### config.mk
export PLATFORM = ihp-sg13g2
export DESIGN_NAME = write_buffer_nline
export DESIGN_NICKNAME = d
export VERILOG_FILES = /design/src/rtl/write_buffer_nline.sv
export SDC_FILE = /design/constraint.sdc
export NUM_CORES = 1
export LEC_CHECK = 0
export ABC_AREA = 0
export BUFFER_PORTS_ARGS = -buffer_cell sg13g2_buf_4
export CAP_MARGIN = 5
export CORE_MARGIN = 25
export CORE_UTILIZATION = 45
export CTS_BUF_LIST = sg13g2_buf_2 sg13g2_buf_4 sg13g2_buf_8
export DETAILED_ROUTE_END_ITERATION = 16
export HOLD_SLACK_MARGIN = 0.15
export SETUP_SLACK_MARGIN = 0.05
export SLEW_MARGIN = 5
export SYNTH_ARGS = -nofsm -noshare
export SYNTH_HDL_FRONTEND = slang
export SYNTH_SLANG_ARGS = --single-unit
### constraint.sdc
create_clock -name clk -period 3.85 [get_ports clk]
set_input_delay 0.9625 -clock clk [delete_from_list [all_inputs] [get_ports clk]]
set_output_delay 0.9625 -clock clk [all_outputs]
set_load 0.02 [all_outputs]
### src/rtl/write_buffer_nline.sv
// write_buffer_nline: DEPTH-entry circular write buffer of dirty cache lines.
// Accepts masked line writes, merges into non-head entries, forwards buffered
// words to read probes (youngest entry wins per word) and drains in FIFO
// order to the AXI write master. The head entry is locked while it is offered.
module write_buffer_nline #(
  parameter int DEPTH      = 4,
  parameter int LINE_WORDS = 4
) (
  input  logic                       clk,
  input  logic                       rst,
  input  logic                       wreq_i,
  input  logic [31:0]                waddr_i,
  input  logic [32*LINE_WORDS-1:0]   wdata_i,
  input  logic [LINE_WORDS-1:0]      wsel_i,
  output logic                       wready_o,
  input  logic                       rreq_i,
  input  logic [31:0]                raddr_i,
  output logic                       rhit_o,
  output logic [32*LINE_WORDS-1:0]   rdata_o,
  output logic [LINE_WORDS-1:0]      rmask_o,
  input  logic                       flush_i,
  output logic                       flush_done_o,
  output logic                       full_o,
  output logic                       empty_o,
  output logic [$clog2(DEPTH):0]     count_o,
  output logic                       m_valid_o,
  input  logic                       m_ready_i,
  output logic [31:0]                m_addr_o,
  output logic [32*LINE_WORDS-1:0]   m_data_o,
  output logic [LINE_WORDS-1:0]      m_strb_o
);

  localparam int OFS = $clog2(LINE_WORDS * 4);
  localparam int PW  = $clog2(DEPTH);
  localparam int CW  = PW + 1;
  localparam int LW  = 32 * LINE_WORDS;

  logic [DEPTH-1:0]      r_valid;
  logic [31:0]           r_addr [DEPTH];
  logic [LW-1:0]         r_data [DEPTH];
  logic [LINE_WORDS-1:0] r_mask [DEPTH];
  logic [PW-1:0]         r_head;
  logic [PW-1:0]         r_tail;
  logic [CW-1:0]         r_count;

  logic [31:0]   w_wline;
  logic [31:0]   w_rline;
  logic          w_wmatch;
  logic [PW-1:0] w_widx;
  logic          w_rh_head;
  logic          w_rh_other;
  logic [PW-1:0] w_ridx;
  logic          w_accept;
  logic          w_alloc;
  logic          w_merge;
  logic          w_pop;
  logic          w_unused_ok;

  assign w_wline = {waddr_i[31:OFS], {OFS{1'b0}}};
  assign w_rline = {raddr_i[31:OFS], {OFS{1'b0}}};
  assign w_unused_ok = ^{waddr_i[OFS-1:0], raddr_i[OFS-1:0]};

  assign empty_o      = (r_count == '0);
  assign full_o       = (r_count == CW'(DEPTH));
  assign count_o      = r_count;
  assign m_valid_o    = !empty_o;
  assign m_addr_o     = r_addr[r_head];
  assign m_data_o     = r_data[r_head];
  assign m_strb_o     = r_mask[r_head];
  assign flush_done_o = flush_i && empty_o;

  // Find the single non-head entry holding the written line (merge target).
  always_comb begin
    w_wmatch = 1'b0;
    w_widx   = '0;
    for (int i = 0; i < DEPTH; i++) begin
      if (r_valid[i] && (PW'(i) != r_head) && (r_addr[i] == w_wline)) begin
        w_wmatch = 1'b1;
        w_widx   = PW'(i);
      end
    end
  end

  assign wready_o = !flush_i && (!full_o || w_wmatch);
  assign w_accept = wreq_i && wready_o && (wsel_i != '0);
  assign w_merge  = w_accept && w_wmatch;
  assign w_alloc  = w_accept && !w_wmatch;
  assign w_pop    = m_valid_o && m_ready_i;

  assign w_rh_head = !empty_o && (r_addr[r_head] == w_rline);

  // Read forwarding: non-head (younger) words override the head word by word.
  always_comb begin
    // NOTE: every output of this block gets a default first, so no latch is inferred.
    w_rh_other = 1'b0;
    w_ridx     = '0;
    rhit_o     = 1'b0;
    rdata_o    = '0;
    rmask_o    = '0;
    for (int i = 0; i < DEPTH; i++) begin
      if (r_valid[i] && (PW'(i) != r_head) && (r_addr[i] == w_rline)) begin
        w_rh_other = 1'b1;
        w_ridx     = PW'(i);
      end
    end
    if (rreq_i && (w_rh_head || w_rh_other)) begin
      rhit_o = 1'b1;
      if (w_rh_head) begin
        rdata_o = r_data[r_head];
        rmask_o = r_mask[r_head];
      end
      if (w_rh_other) begin
        rmask_o = rmask_o | r_mask[w_ridx];
        for (int w = 0; w < LINE_WORDS; w++) begin
          if (r_mask[w_ridx][w]) rdata_o[w*32 +: 32] = r_data[w_ridx][w*32 +: 32];
        end
      end
    end
  end

  // Control state: valid bits, pointers and occupancy.
  always_ff @(posedge clk) begin
    // NOTE: sequential state uses non-blocking assignments only.
    if (!rst) begin
      r_valid <= '0;
      r_head  <= '0;
      r_tail  <= '0;
      r_count <= '0;
    end else begin
      if (w_pop) begin
        r_valid[r_head] <= 1'b0;
        r_head          <= r_head + 1'b1;
      end
      if (w_alloc) begin
        r_valid[r_tail] <= 1'b1;
        r_tail          <= r_tail + 1'b1;
      end
      r_count <= r_count + CW'(w_alloc) - CW'(w_pop);
    end
  end

  // Entry payload: allocate at tail or merge selected words into the match.
  always_ff @(posedge clk) begin
    // NOTE: payload arrays carry no reset; the valid bits alone qualify them.
    if (w_alloc) begin
      r_addr[r_tail] <= w_wline;
      r_data[r_tail] <= wdata_i;
      r_mask[r_tail] <= wsel_i;
    end else if (w_merge) begin
      for (int w = 0; w < LINE_WORDS; w++) begin
        if (wsel_i[w]) begin
          r_data[w_widx][w*32 +: 32] <= wdata_i[w*32 +: 32];
          r_mask[w_widx][w]          <= 1'b1;
        end
      end
    end
  end

endmodule

==> out/metrics.yaml, run 1 <==
drt:
  antenna_left: 0
  drcViolationCount: 0
  initialDrtViolationCount: 1911
  wire_per_inst_um: 37.7
  drt_pass1_iterations: 5
  vias_per_cell: 6.23
  vias: 30500
  drt_wl_total_um: 184000
synth:
  ys_ff_latch: 653
  syn_inst: 3490
  yosys.area_share.simple_pct: 10.3
  synth_compound_area_share_pct: 6.55
  ys_types: 36
  post_synth.cell_area_avg_um2: 21.1
  synth_seq_area_share_pct: 43.5
  synth_warnings: 1
  synthMuxAreaShare_pct: 24.0
  synth_comb_area_leader: "multiplexers"
  netlist_area_um2: 73600
  synthXorXnorAreaFrac_pct: 5.03
cts:
  clk_latency_ns: 0.41
  holdBufCountCts: 0
  cts.sinks: 653
  root_buffer: "buf_8"
  clk_path_buf_depth: 3
  cts_tree: "built"
  cts_inserted_buffers: 100
  htree_num_levels: 4
  clkTransAtPathRegs_ns: 0.03
timing:
  setup_viol: 123
  worstMarginPinSlew_ns: 0.716
  clock.fmax_ghz: 0.251
  grt_setup_unrepaired: "yes"
  setup_ws_ns: -0.132
  drv_fanout: 1
  period_needed_ns: 3.98
  maxSlewHeadroom_pct: 71.4
  finClkSkew_ns: 0.0230
  drv_slew: 0
  hold_ws_ns: 0.299
  fin_crit_sh_pct: 103
  finalHoldViolations: 0
floorplan:
  die_width_um: 454
  core_um2: 162000
  die_area_um2: 207000
  tap_cells: 0
  placementRows: 106
  die_h_um: 454
  pin_count: 507
  start_util_pct: 45.5
grt:
  grt_first_pass_wirelength_um: 264000
  grt.overflow.total: 0
  grt_max_degree: 17
  grt_usage_pct: 11.2
  grt_pass1_vias: 31800
  antenna_found_initial: 0
critical_path:
  crit_type: "input pin to output port"
  cp_max_fo: 8
  worstPathRequired_ns: 2.89
  cp.arrival_ns: 3.02
  worst_setup_path_start_kind: "input pin"
  crit_top_cell: "buf_4"
  end_kind: "output port"
  max_stage_delay_ns: 0.21
  cp_slowest_cell: "nand4_1"
  worstPathCellList: "buf_4, xnor2_1, nand4_1, nor4_1, nand4_1, buf_4, a221oi_1, buf_4, buf_8, a21o_2, buf_16, buf_16, o21ai_1, a21oi_1, buf_4"
final_layout:
  nFillCells: 8317
  multiInputGateArea_um2: 34300
  drive_gt1_share_pct: 22.9
  fin_area_um2: 91300
  area_growth_pct: 24.1
  fin_cells: 4886
  ff_latch_area_um2: 32000
  antenna_cells: 0
  final_net_count: 5073
power_and_ir_drop:
  leakage_nw: 5140
  power_density_nw_per_um2: 226
  vdd_ir_drop_max_uv: 7100
  power_mw: 20.7
placed_design:
  place_congestion: 0.561
  dpl.hpwl_um: 145000
  placed_area_um2: 84600
  place_inst: 4723
  post-place-ws_ns: -0.247
  port_buffers: 494
run:
  cap_violations: 0
hold_path:
  hold_class: "flip-flop to flip-flop"
run_status:
  status: "finished, violations left"
  violations: "max-fanout violations, negative setup slack"
[synthesized netlist by cell type]
cell	count	share of area [%]
mux2_1	625	15
tiehi	1	0.0099
nand2_1	19	0.19
tielo	1	0.0099
nor2_1	145	1.4
xnor2_1	196	3.9
xor2_1	59	1.2
a22oi_1	1	0.015
inv_4	1	0.015
buf_16	44	2.7
nor3_2	3	0.067
a21oi_1	152	1.9
dfrbpq_1	653	43
and4_1	3	0.059
o21ai_1	146	1.8
and2_1	259	3.2
and3_1	5	0.086
or3_1	2	0.035
buf_1	100	0.99
nand2b_1	8	0.099
nand4_1	44	0.65
nor3_1	143	1.8
nor4_2	6	0.18
a221oi_1	130	2.6
mux4_1	160	8.3
nand3b_1	2	0.035
a21o_1	15	0.26
nor2b_1	4	0.049
buf_4	80	1.6
buf_8	104	3.3
nor4_1	32	0.47
a21o_2	2	0.039
nand3_1	158	1.9
inv_1	16	0.12
mux2_2	10	0.27
buf_2	161	2.0
[state kept, by name, indices dropped and copies added (netlist names), named ones only]
signal	count
count_o	3
r_addr	112
r_data	512
r_head	2
r_mask	16
r_tail	2
r_valid	4
[critical path: cells and delay by family]
family / cells / cell delay (ns)
compound gates: 4 / 0.50
simple gates: 3 / 0.61
xor+xnor: 1 / 0.16
buf+inv: 7 / 0.78
[per-stage QoR]
step           util, %  setup TNS [ns]
6_report          56.5           -6.19
5_1_grt           56.5          -19.02
4_1_cts           55.1           -1.89
3_5_place_dp      52.3          -22.72
3_3_place_gp      52.3          -24.45
2_1_floorplan        -               0
[kinds of logic after synthesis]
kind of cell | after synthesis
mux | 795
flops | 653
other cells | 2
xor+xnor | 255
compound gates | 446
buf+inv | 506
simple gates | 833
[path summary, 6_finish.rpt]
kind | from | end | slack [ns] | cells after the start
worst max-delay path | raddr_i[4] | rdata_o[125] | -0.13 | 15
worst min-delay path | r_mask[2][0]$_DFFE_PP_ | r_mask[2][0]$_DFFE_PP_ | 0.30 | 2
worst max register to register | r_addr[1][3]$_DFFE_PP_ | r_data[3][106]$_DFFE_PP_ | 1.02 | 9
worst min register to register | r_mask[2][0]$_DFFE_PP_ | r_mask[2][0]$_DFFE_PP_ | 0.30 | 2
[placed cells by master (no fill, tap or decap), types with 19 or more instances in the layout]
cell type,instances
a21oi_1,83
a21oi_2,69
a221oi_1,130
and2_1,259
buf_1,250
buf_16,66
buf_2,126
buf_4,479
buf_8,305
dfrbpq_1,651
mux2_1,625
mux4_1,160
nand2_1,19
nand3_1,158
nand4_1,44
nor2_1,123
nor2_2,22
nor3_1,129
nor4_1,26
o21ai_1,146
tiehi,653
xnor2_1,196
xor2_1,59
[metal layers]
layer   vias to the layer above  global-route usage [%]  wire length [um]  part of all wire [%]
Metal5                        -                       0                34                 0.018
Metal4                        9                  0.0839              4530                   2.5
Metal3                      671                    18.7             85000                    46
Metal2                    14400                    26.6             94800                    51
Metal1                    15300                       -                 -                     -
[area by class of cell]
| class | instances | share of cell area [%] |
|---|---|---|
| Timing Repair Buffer | 1113 | 19.1 |
| Clock buffer | 113 | 2.92 |
| Tie cell | 657 | 5.22 |
| Inverter | 17 | 0.113 |
| Multi-Input combinational cell | 2329 | 37.6 |
| Clock inverter | 4 | 0.0358 |
| Sequential cell | 653 | 35.0 |
[what timing repair did]
item	CTS	global route
pin swaps	162	154
endpoints found under the setup margin	148	133
resized for setup	199	220
setup buffers	26	27
[power by group]
group,internal [mW],switching (mW),total [mW]
combinational,2.38,1.78,4.16
sequential,11.5,1.04,12.5
clock,2.16,1.81,3.98
No activity file was read; power rests on OpenSTA's default activity.
==> run 2: changes to the inputs <==
--- a/config.mk
+++ b/config.mk
@@ -8,6 +8,7 @@
 export ABC_AREA = 0
 export BUFFER_PORTS_ARGS = -buffer_cell sg13g2_buf_4
 export CAP_MARGIN = 5
+export CORE_ASPECT_RATIO = 1.25
 export CORE_MARGIN = 25
 export CORE_UTILIZATION = 45
 export CTS_BUF_LIST = sg13g2_buf_2 sg13g2_buf_4 sg13g2_buf_8
==> run 2 against run 1 <==
Net effect: the flow still finishes with violations (max-fanout violations, negative setup slack); flip-flop and latch count unchanged; non-clock buffer count decreased by 12; setup slack got worse by 0.072 ns; combinational power about the same; sequential power about the same; wire length grew 0.98%; register-to-register slack got worse by 0.28 ns; die area rose by 0.12%; critical path type unchanged; critical endpoint is now rdata_o[126]; largest cell class unchanged; highest routed layer unchanged.
==> out/metrics.yaml, run 2 (synthesized netlist as in run 1, its figures left out) <==
run_status:
  status: "finished, violations left"
  violations: "max-fanout violations, negative setup slack"
floorplan:
  die_width_um: 412  # -9.4%
  die_h_um: 502  # +11%
  pin_count: 507  # unchanged
  start_util_pct: 45.3  # -0.17 points
  placementRows: 119  # +12%
  core_um2: 162000  # +0.38%
  die_area_um2: 207000  # +0.12%
  tap_cells: 0  # unchanged
critical_path:
  worstPathRequired_ns: 2.89  # about the same
  worstPathCellList: "buf_16, buf_8, xnor2_1, nand4_1, nor4_2, nand4_1, buf_4, a221oi_1, buf_8, buf_8, a21o_1, buf_8, buf_8, buf_16, o21ai_1, a21oi_1, buf_4"
  crit_top_cell: "buf_8"
  cp_max_fo: 8  # unchanged
  end_kind: "output port"
  critical-path-top-delay-family: "buffers and inverters"
  cp.arrival_ns: 3.09  # +0.07 ns
  worst_setup_path_start_kind: "input pin"
  cp_slowest_cell: "a221oi_1"
  crit_type: "input pin to output port"
  path_buf_inv: 9  # +2
  max_stage_delay_ns: 0.27  # +0.06 ns
cts:
  clkTransAtPathRegs_ns: 0.03  # about the same
  root_buffer: "buf_8"
  cts_inserted_buffers: 99  # -1.0%
  htree_num_levels: 4  # unchanged
  cts.sinks: 653  # unchanged
  clk_path_buf_depth: 3  # unchanged
  clk_latency_ns: 0.41  # about the same
  cts_tree: "built"
grt:
  grt_max_degree: 17  # unchanged
  grt.overflow.total: 0  # unchanged
  antenna_found_initial: 0  # unchanged
  grt_first_pass_wirelength_um: 265000  # +0.42%
  grt_usage_pct: 11.3  # +0.15 points
  grt_pass1_vias: 31200  # -1.7%
placed_design:
  place_congestion: 0.556  # -0.86%
  port_buffers: 494  # unchanged
  dpl.hpwl_um: 148000  # +2.1%
  post-place-ws_ns: -0.435  # -0.188 ns
drt:
  wire_per_inst_um: 38.2  # +1.2%
  drt_wl_total_um: 186000  # +0.98%
  initialDrtViolationCount: 1885  # -1.4%
  drt_pass1_iterations: 5  # unchanged
  antenna_left: 0  # unchanged
  vias_per_cell: 6.27  # +0.52%
  drcViolationCount: 0  # unchanged
  vias: 30500  # +0.26%
final_layout:
  reg_top3: "r_data: 512 flops, r_addr: 112 flops, r_mask: 16 flops"
  utilization_pct: 55.4  # -1.1 points
  largest-register: "r_data"
  nFillCells: 8541  # +2.7%
  final_net_count: 5060  # -0.26%
  final_cell_mix: "tiehi, dfrbpq_1, mux2_1"
  largest_register_ffs: 512  # unchanged
  drive_gt1_share_pct: 21.5  # -1.3 points
  final_common_cell: "tiehi"
  area_growth_pct: 22.1
  antenna_cells: 0  # unchanged
timing:
  drv_slew: 0  # unchanged
  setup_viol: 131  # +6.5%
  setup_ws_ns: -0.203  # -0.0717 ns
  drv_fanout: 1  # unchanged
  finClkSkew_ns: 0.0191  # -0.00389 ns
  grt_setup_unrepaired: "yes"
  finalHoldViolations: 0  # unchanged
  clock.fmax_ghz: 0.247  # -1.8%
  maxSlewHeadroom_pct: 59.0  # -12 points
  setup_tns_ns: -18.32  # -12.14 ns
  hold_ws_ns: 0.309  # +0.00997 ns
  period_needed_ns: 4.05  # +0.0717 ns
  fin_crit_sh_pct: 105  # +1.9 points
  worstMarginPinSlew_ns: 1.03  # +0.312 ns
power_and_ir_drop:
  leakage_nw: 5220  # +1.4%
  power_density_nw_per_um2: 230  # +1.5%
  vdd_ir_drop_max_uv: 2970  # -58%
  power_mw: 20.7  # about the same
hold_path:
  hold_class: "flip-flop to flip-flop"
run:
  cap_violations: 0  # unchanged
## run 2: changes by cell type in the layout (fill, tap and decap cells not counted), moves of 11 or more
cell	previous run	this run
buf_16	66	45
buf_1	250	272
nor2_2	22	4
buf_8	305	275
nor2_1	123	141
buf_4	479	490
## run 2: per-stage QoR
stage                     cells  instance area [um^2]
after floorplan            4145                 78400
after global placement     4707                 84300
after detailed placement   4707                 84300
after CTS                  4850                 88400
after global routing       4873                 89900
final                      4873                 89900
## run 2: report_power, final
group	switching [mW]	total [mW]	internal [mW]
combinational	1.76	4.13	2.38
sequential	1.06	12.6	11.5
clock	1.80	3.97	2.16
## run 2: metal layers
metal   GRT usage, %  wire, um
Metal3          17.5     79600
Metal4         0.275      6480
Metal5             0        21
Metal2          28.7    100000
## run 2: worst min-delay path: cells and delay by family, from the launching register on
kind | cells | cell delay, ns
flip-flops | 1 | 0.19
AND/OR/NAND/NOR | 1 | 0.04
AO/OA/AOI/OAI | 1 | 0.04
## run 2: what timing repair did
item / CTS / global route
hold buffers: 0 / 0
setup buffers: 28 / 26
resized for setup: 121 / 156
pin swaps: 132 / 81
endpoints found under the setup margin: 183 / 153
## run 2: final cells by class
cell class | instances | area [um^2] | share of cell area [%]
Timing Repair Buffer | 1101 | 16100 | 18.0
Clock inverter | 3 | 16.3 | 0.0182
Tie cell | 657 | 4770 | 5.30
Inverter | 17 | 111 | 0.123
Clock buffer | 113 | 2670 | 2.97
Multi-Input combinational cell | 2329 | 34200 | 38.0
Sequential cell | 653 | 32000 | 35.6
## run 2: worst paths after layout
check	startpoint	to	slack, ns	cells past startpoint
max	raddr_i[4]	rdata_o[126]	-0.20	17
min	r_mask[2][2]$_DFFE_PP_	r_mask[2][2]$_DFFE_PP_	0.31	2
max reg2reg	r_addr[0][13]$_DFFE_PP_	r_data[3][107]$_DFFE_PP_	0.74	10
min reg2reg	r_mask[2][2]$_DFFE_PP_	r_mask[2][2]$_DFFE_PP_	0.31	2
==> run 3: changes to the inputs <==
--- a/config.mk
+++ b/config.mk
@@ -6,15 +6,16 @@
 export NUM_CORES = 1
 export LEC_CHECK = 0
 export ABC_AREA = 0
-export BUFFER_PORTS_ARGS = -buffer_cell sg13g2_buf_4
 export CAP_MARGIN = 5
 export CORE_ASPECT_RATIO = 1.25
 export CORE_MARGIN = 25
 export CORE_UTILIZATION = 45
 export CTS_BUF_LIST = sg13g2_buf_2 sg13g2_buf_4 sg13g2_buf_8
 export DETAILED_ROUTE_END_ITERATION = 16
+export DONT_BUFFER_PORTS = 1
 export HOLD_SLACK_MARGIN = 0.15
 export SETUP_SLACK_MARGIN = 0.05
+export SKIP_CTS_REPAIR_TIMING = 1
 export SLEW_MARGIN = 5
 export SYNTH_ARGS = -nofsm -noshare
 export SYNTH_HDL_FRONTEND = slang
==> run 3 against run 2 <==
Net effect: the run still ends with max-fanout violations, negative setup slack unresolved; power is 3.3% lower; clock power hardly changed; maximum frequency is 2.7% higher; first-iteration DRC count is 7.2% higher; via count is 2.4% lower; sequential share of layout area is 3.1 points higher; setup slack better by 0.11 ns; critical path type unchanged; highest routed layer unchanged.
==> out/metrics.yaml, run 3 (synthesized netlist as in run 1, its figures left out) <==
grt:
  grt.overflow.total: 0  # unchanged
  antenna_found_initial: 0  # unchanged
  grt_first_pass_wirelength_um: 257000  # -3.2%
  grt_max_degree: 17  # unchanged
  grt_usage_pct: 11.1  # -0.26 points
  grt_pass1_vias: 29700  # -4.8%
placed_design:
  place_congestion: 0.550  # -1.2%
  port_buffers: 0  # -100%
  place_inst: 4354  # -7.5%
  post-place-ws_ns: -0.364  # +0.0720 ns
  dpl.hpwl_um: 146000  # -1.4%
  placed_area_um2: 78100  # -7.4%
timing:
  worstMarginPinSlew_ns: 0.697  # -0.332 ns
  setup_viol: 88  # -33%
  finClkSkew_ns: 0.0165  # -0.00266 ns
  finalHoldViolations: 0  # unchanged
  drv_fanout: 1  # unchanged
  grt_setup_unrepaired: "yes"
  clock.fmax_ghz: 0.253  # +2.7%
  period_needed_ns: 3.95  # -0.105 ns
  setup_tns_ns: -3.54  # +14.78 ns
  drv_slew: 0  # unchanged
  setup_ws_ns: -0.0982  # +0.105 ns
  maxSlewHeadroom_pct: 72.2  # +13 points
  fin_crit_sh_pct: 103  # -2.7 points
drt:
  wire_per_inst_um: 40.7  # +6.5%
  vias_per_cell: 6.63  # +5.8%
  drt_pass1_iterations: 5  # unchanged
  vias: 29800  # -2.4%
  initialDrtViolationCount: 2021  # +7.2%
  drt_wl_total_um: 183000  # -1.7%
  antenna_left: 0  # unchanged
  drcViolationCount: 0  # unchanged
cts:
  cts.sinks: 653  # unchanged
  root_buffer: "buf_8"
  clk_path_buf_depth: 3  # unchanged
  cts_inserted_buffers: 99  # unchanged
  htree_num_levels: 4  # unchanged
  cts_tree: "built"
  clkTransAtPathRegs_ns: 0.03  # about the same
  clk_latency_ns: 0.40  # about the same
final_layout:
  final_common_cell: "tiehi"
  drive_gt1_share_pct: 13.5  # -8.0 points
  antenna_cells: 0  # unchanged
  final_net_count: 4686  # -7.4%
  reg_top3: "r_data: 512 flops, r_addr: 112 flops, r_mask: 16 flops"
  nFillCells: 8878  # +3.9%
  largest-register: "r_data"
  largest_register_ffs: 512  # unchanged
  area_growth_pct: 12.5
  final_cell_mix: "tiehi, dfrbpq_1, mux2_1"
  fin_area_um2: 82800  # -7.9%
  fin_cells: 4497  # -7.7%
run_status:
  violations: "max-fanout violations, negative setup slack"
  status: "finished, violations left"
run:
  cap_violations: 0  # unchanged
floorplan:
  die_width_um: 412  # unchanged
  start_util_pct: 45.3  # unchanged
  placementRows: 119  # unchanged
  pin_count: 507  # unchanged
  die_h_um: 502  # unchanged
  die_area_um2: 207000  # unchanged
  tap_cells: 0  # unchanged
  core_um2: 162000  # unchanged
critical_path:
  end_kind: "output port"
  crit_top_cell: "buf_2"
  crit_type: "input pin to output port"
  worstPathCellList: "xnor2_1, nand4_1, nor4_2, buf_2, nand3b_1, buf_1, a221oi_1, buf_2, a21o_1, buf_8, buf_4, o21ai_1, a21oi_1, buf_2"
  cp_max_fo: 8  # unchanged
  ff2ff_path_depth: 11  # +1
  max_stage_delay_ns: 0.22  # -0.05 ns
  worstPathRequired_ns: 2.89  # about the same
  worst_setup_path_start_kind: "input pin"
  cp_slowest_cell: "nand4_1"
  cp.arrival_ns: 2.99  # -0.10 ns
power_and_ir_drop:
  leakage_nw: 5520  # +5.7%
  power_mw: 20.0  # -3.3%
  vdd_ir_drop_max_uv: 3380  # +14%
  power_density_nw_per_um2: 241  # +5.0%
hold_path:
  hold_class: "flip-flop to flip-flop"
  holdPathStages: 2  # unchanged
## run 3: cell types whose count changed in the layout (fill, tap and decap cells not counted), sizes merged
| cell | previous run | this run |
|---|---|---|
| inv | 20 | 17 |
| buf | 1214 | 841 |
## run 3: cell type report
| class | instances | area [um^2] | area share, % |
|---|---|---|---|
| timing repair buffer | 727 | 9310 | 11.2 |
| multi-input combinational | 2329 | 33900 | 41.0 |
| tie | 657 | 4770 | 5.76 |
| sequential | 653 | 32000 | 38.7 |
| clock buffer | 114 | 2690 | 3.25 |
| inverter | 17 | 99.8 | 0.121 |
## run 3: worst max-delay path, delay by kind of cell
kind	cells	cell delay (ns)
AO/OA/AOI/OAI	4	0.55
XOR/XNOR	1	0.18
buffers and inverters	6	0.76
AND/OR/NAND/NOR	3	0.51
## run 3: per-layer routing
metal | global-route usage [%] | up-vias | part of all wire (%) | routed length, um
Metal1 | - | 14600 | - | -
Metal2 | 28.0 | 14200 | 53 | 96700
Metal3 | 17.1 | 991 | 43 | 78400
Metal4 | 0.342 | 13 | 4.2 | 7700
Metal5 | 0 | - | 0.046 | 84
## run 3: per-stage QoR
stage	utilization [%]	hold WS, ns
after floorplan	-	0.272
after global placement	48.1	0.289
after detailed placement	48.1	0.299
after CTS	49.8	0.309
after global routing	51.0	0.326
final	51.0	0.313
## run 3: power breakdown
group,internal [mW],switching [mW]
Combinational,1.84,1.57
Sequential,11.5,1.06
Clock,2.17,1.82
## run 3: final timing paths
check | end | from | slack, ns
worst max-delay path | rdata_o[93] | raddr_i[17] | -0.1
worst min-delay path | r_mask[1][3]$_DFFE_PP_ | r_mask[1][3]$_DFFE_PP_ | 0.31
worst max register to register | r_data[3][104]$_DFFE_PP_ | r_addr[2][27]$_DFFE_PP_ | 0.84
worst min register to register | r_mask[1][3]$_DFFE_PP_ | r_mask[1][3]$_DFFE_PP_ | 0.31
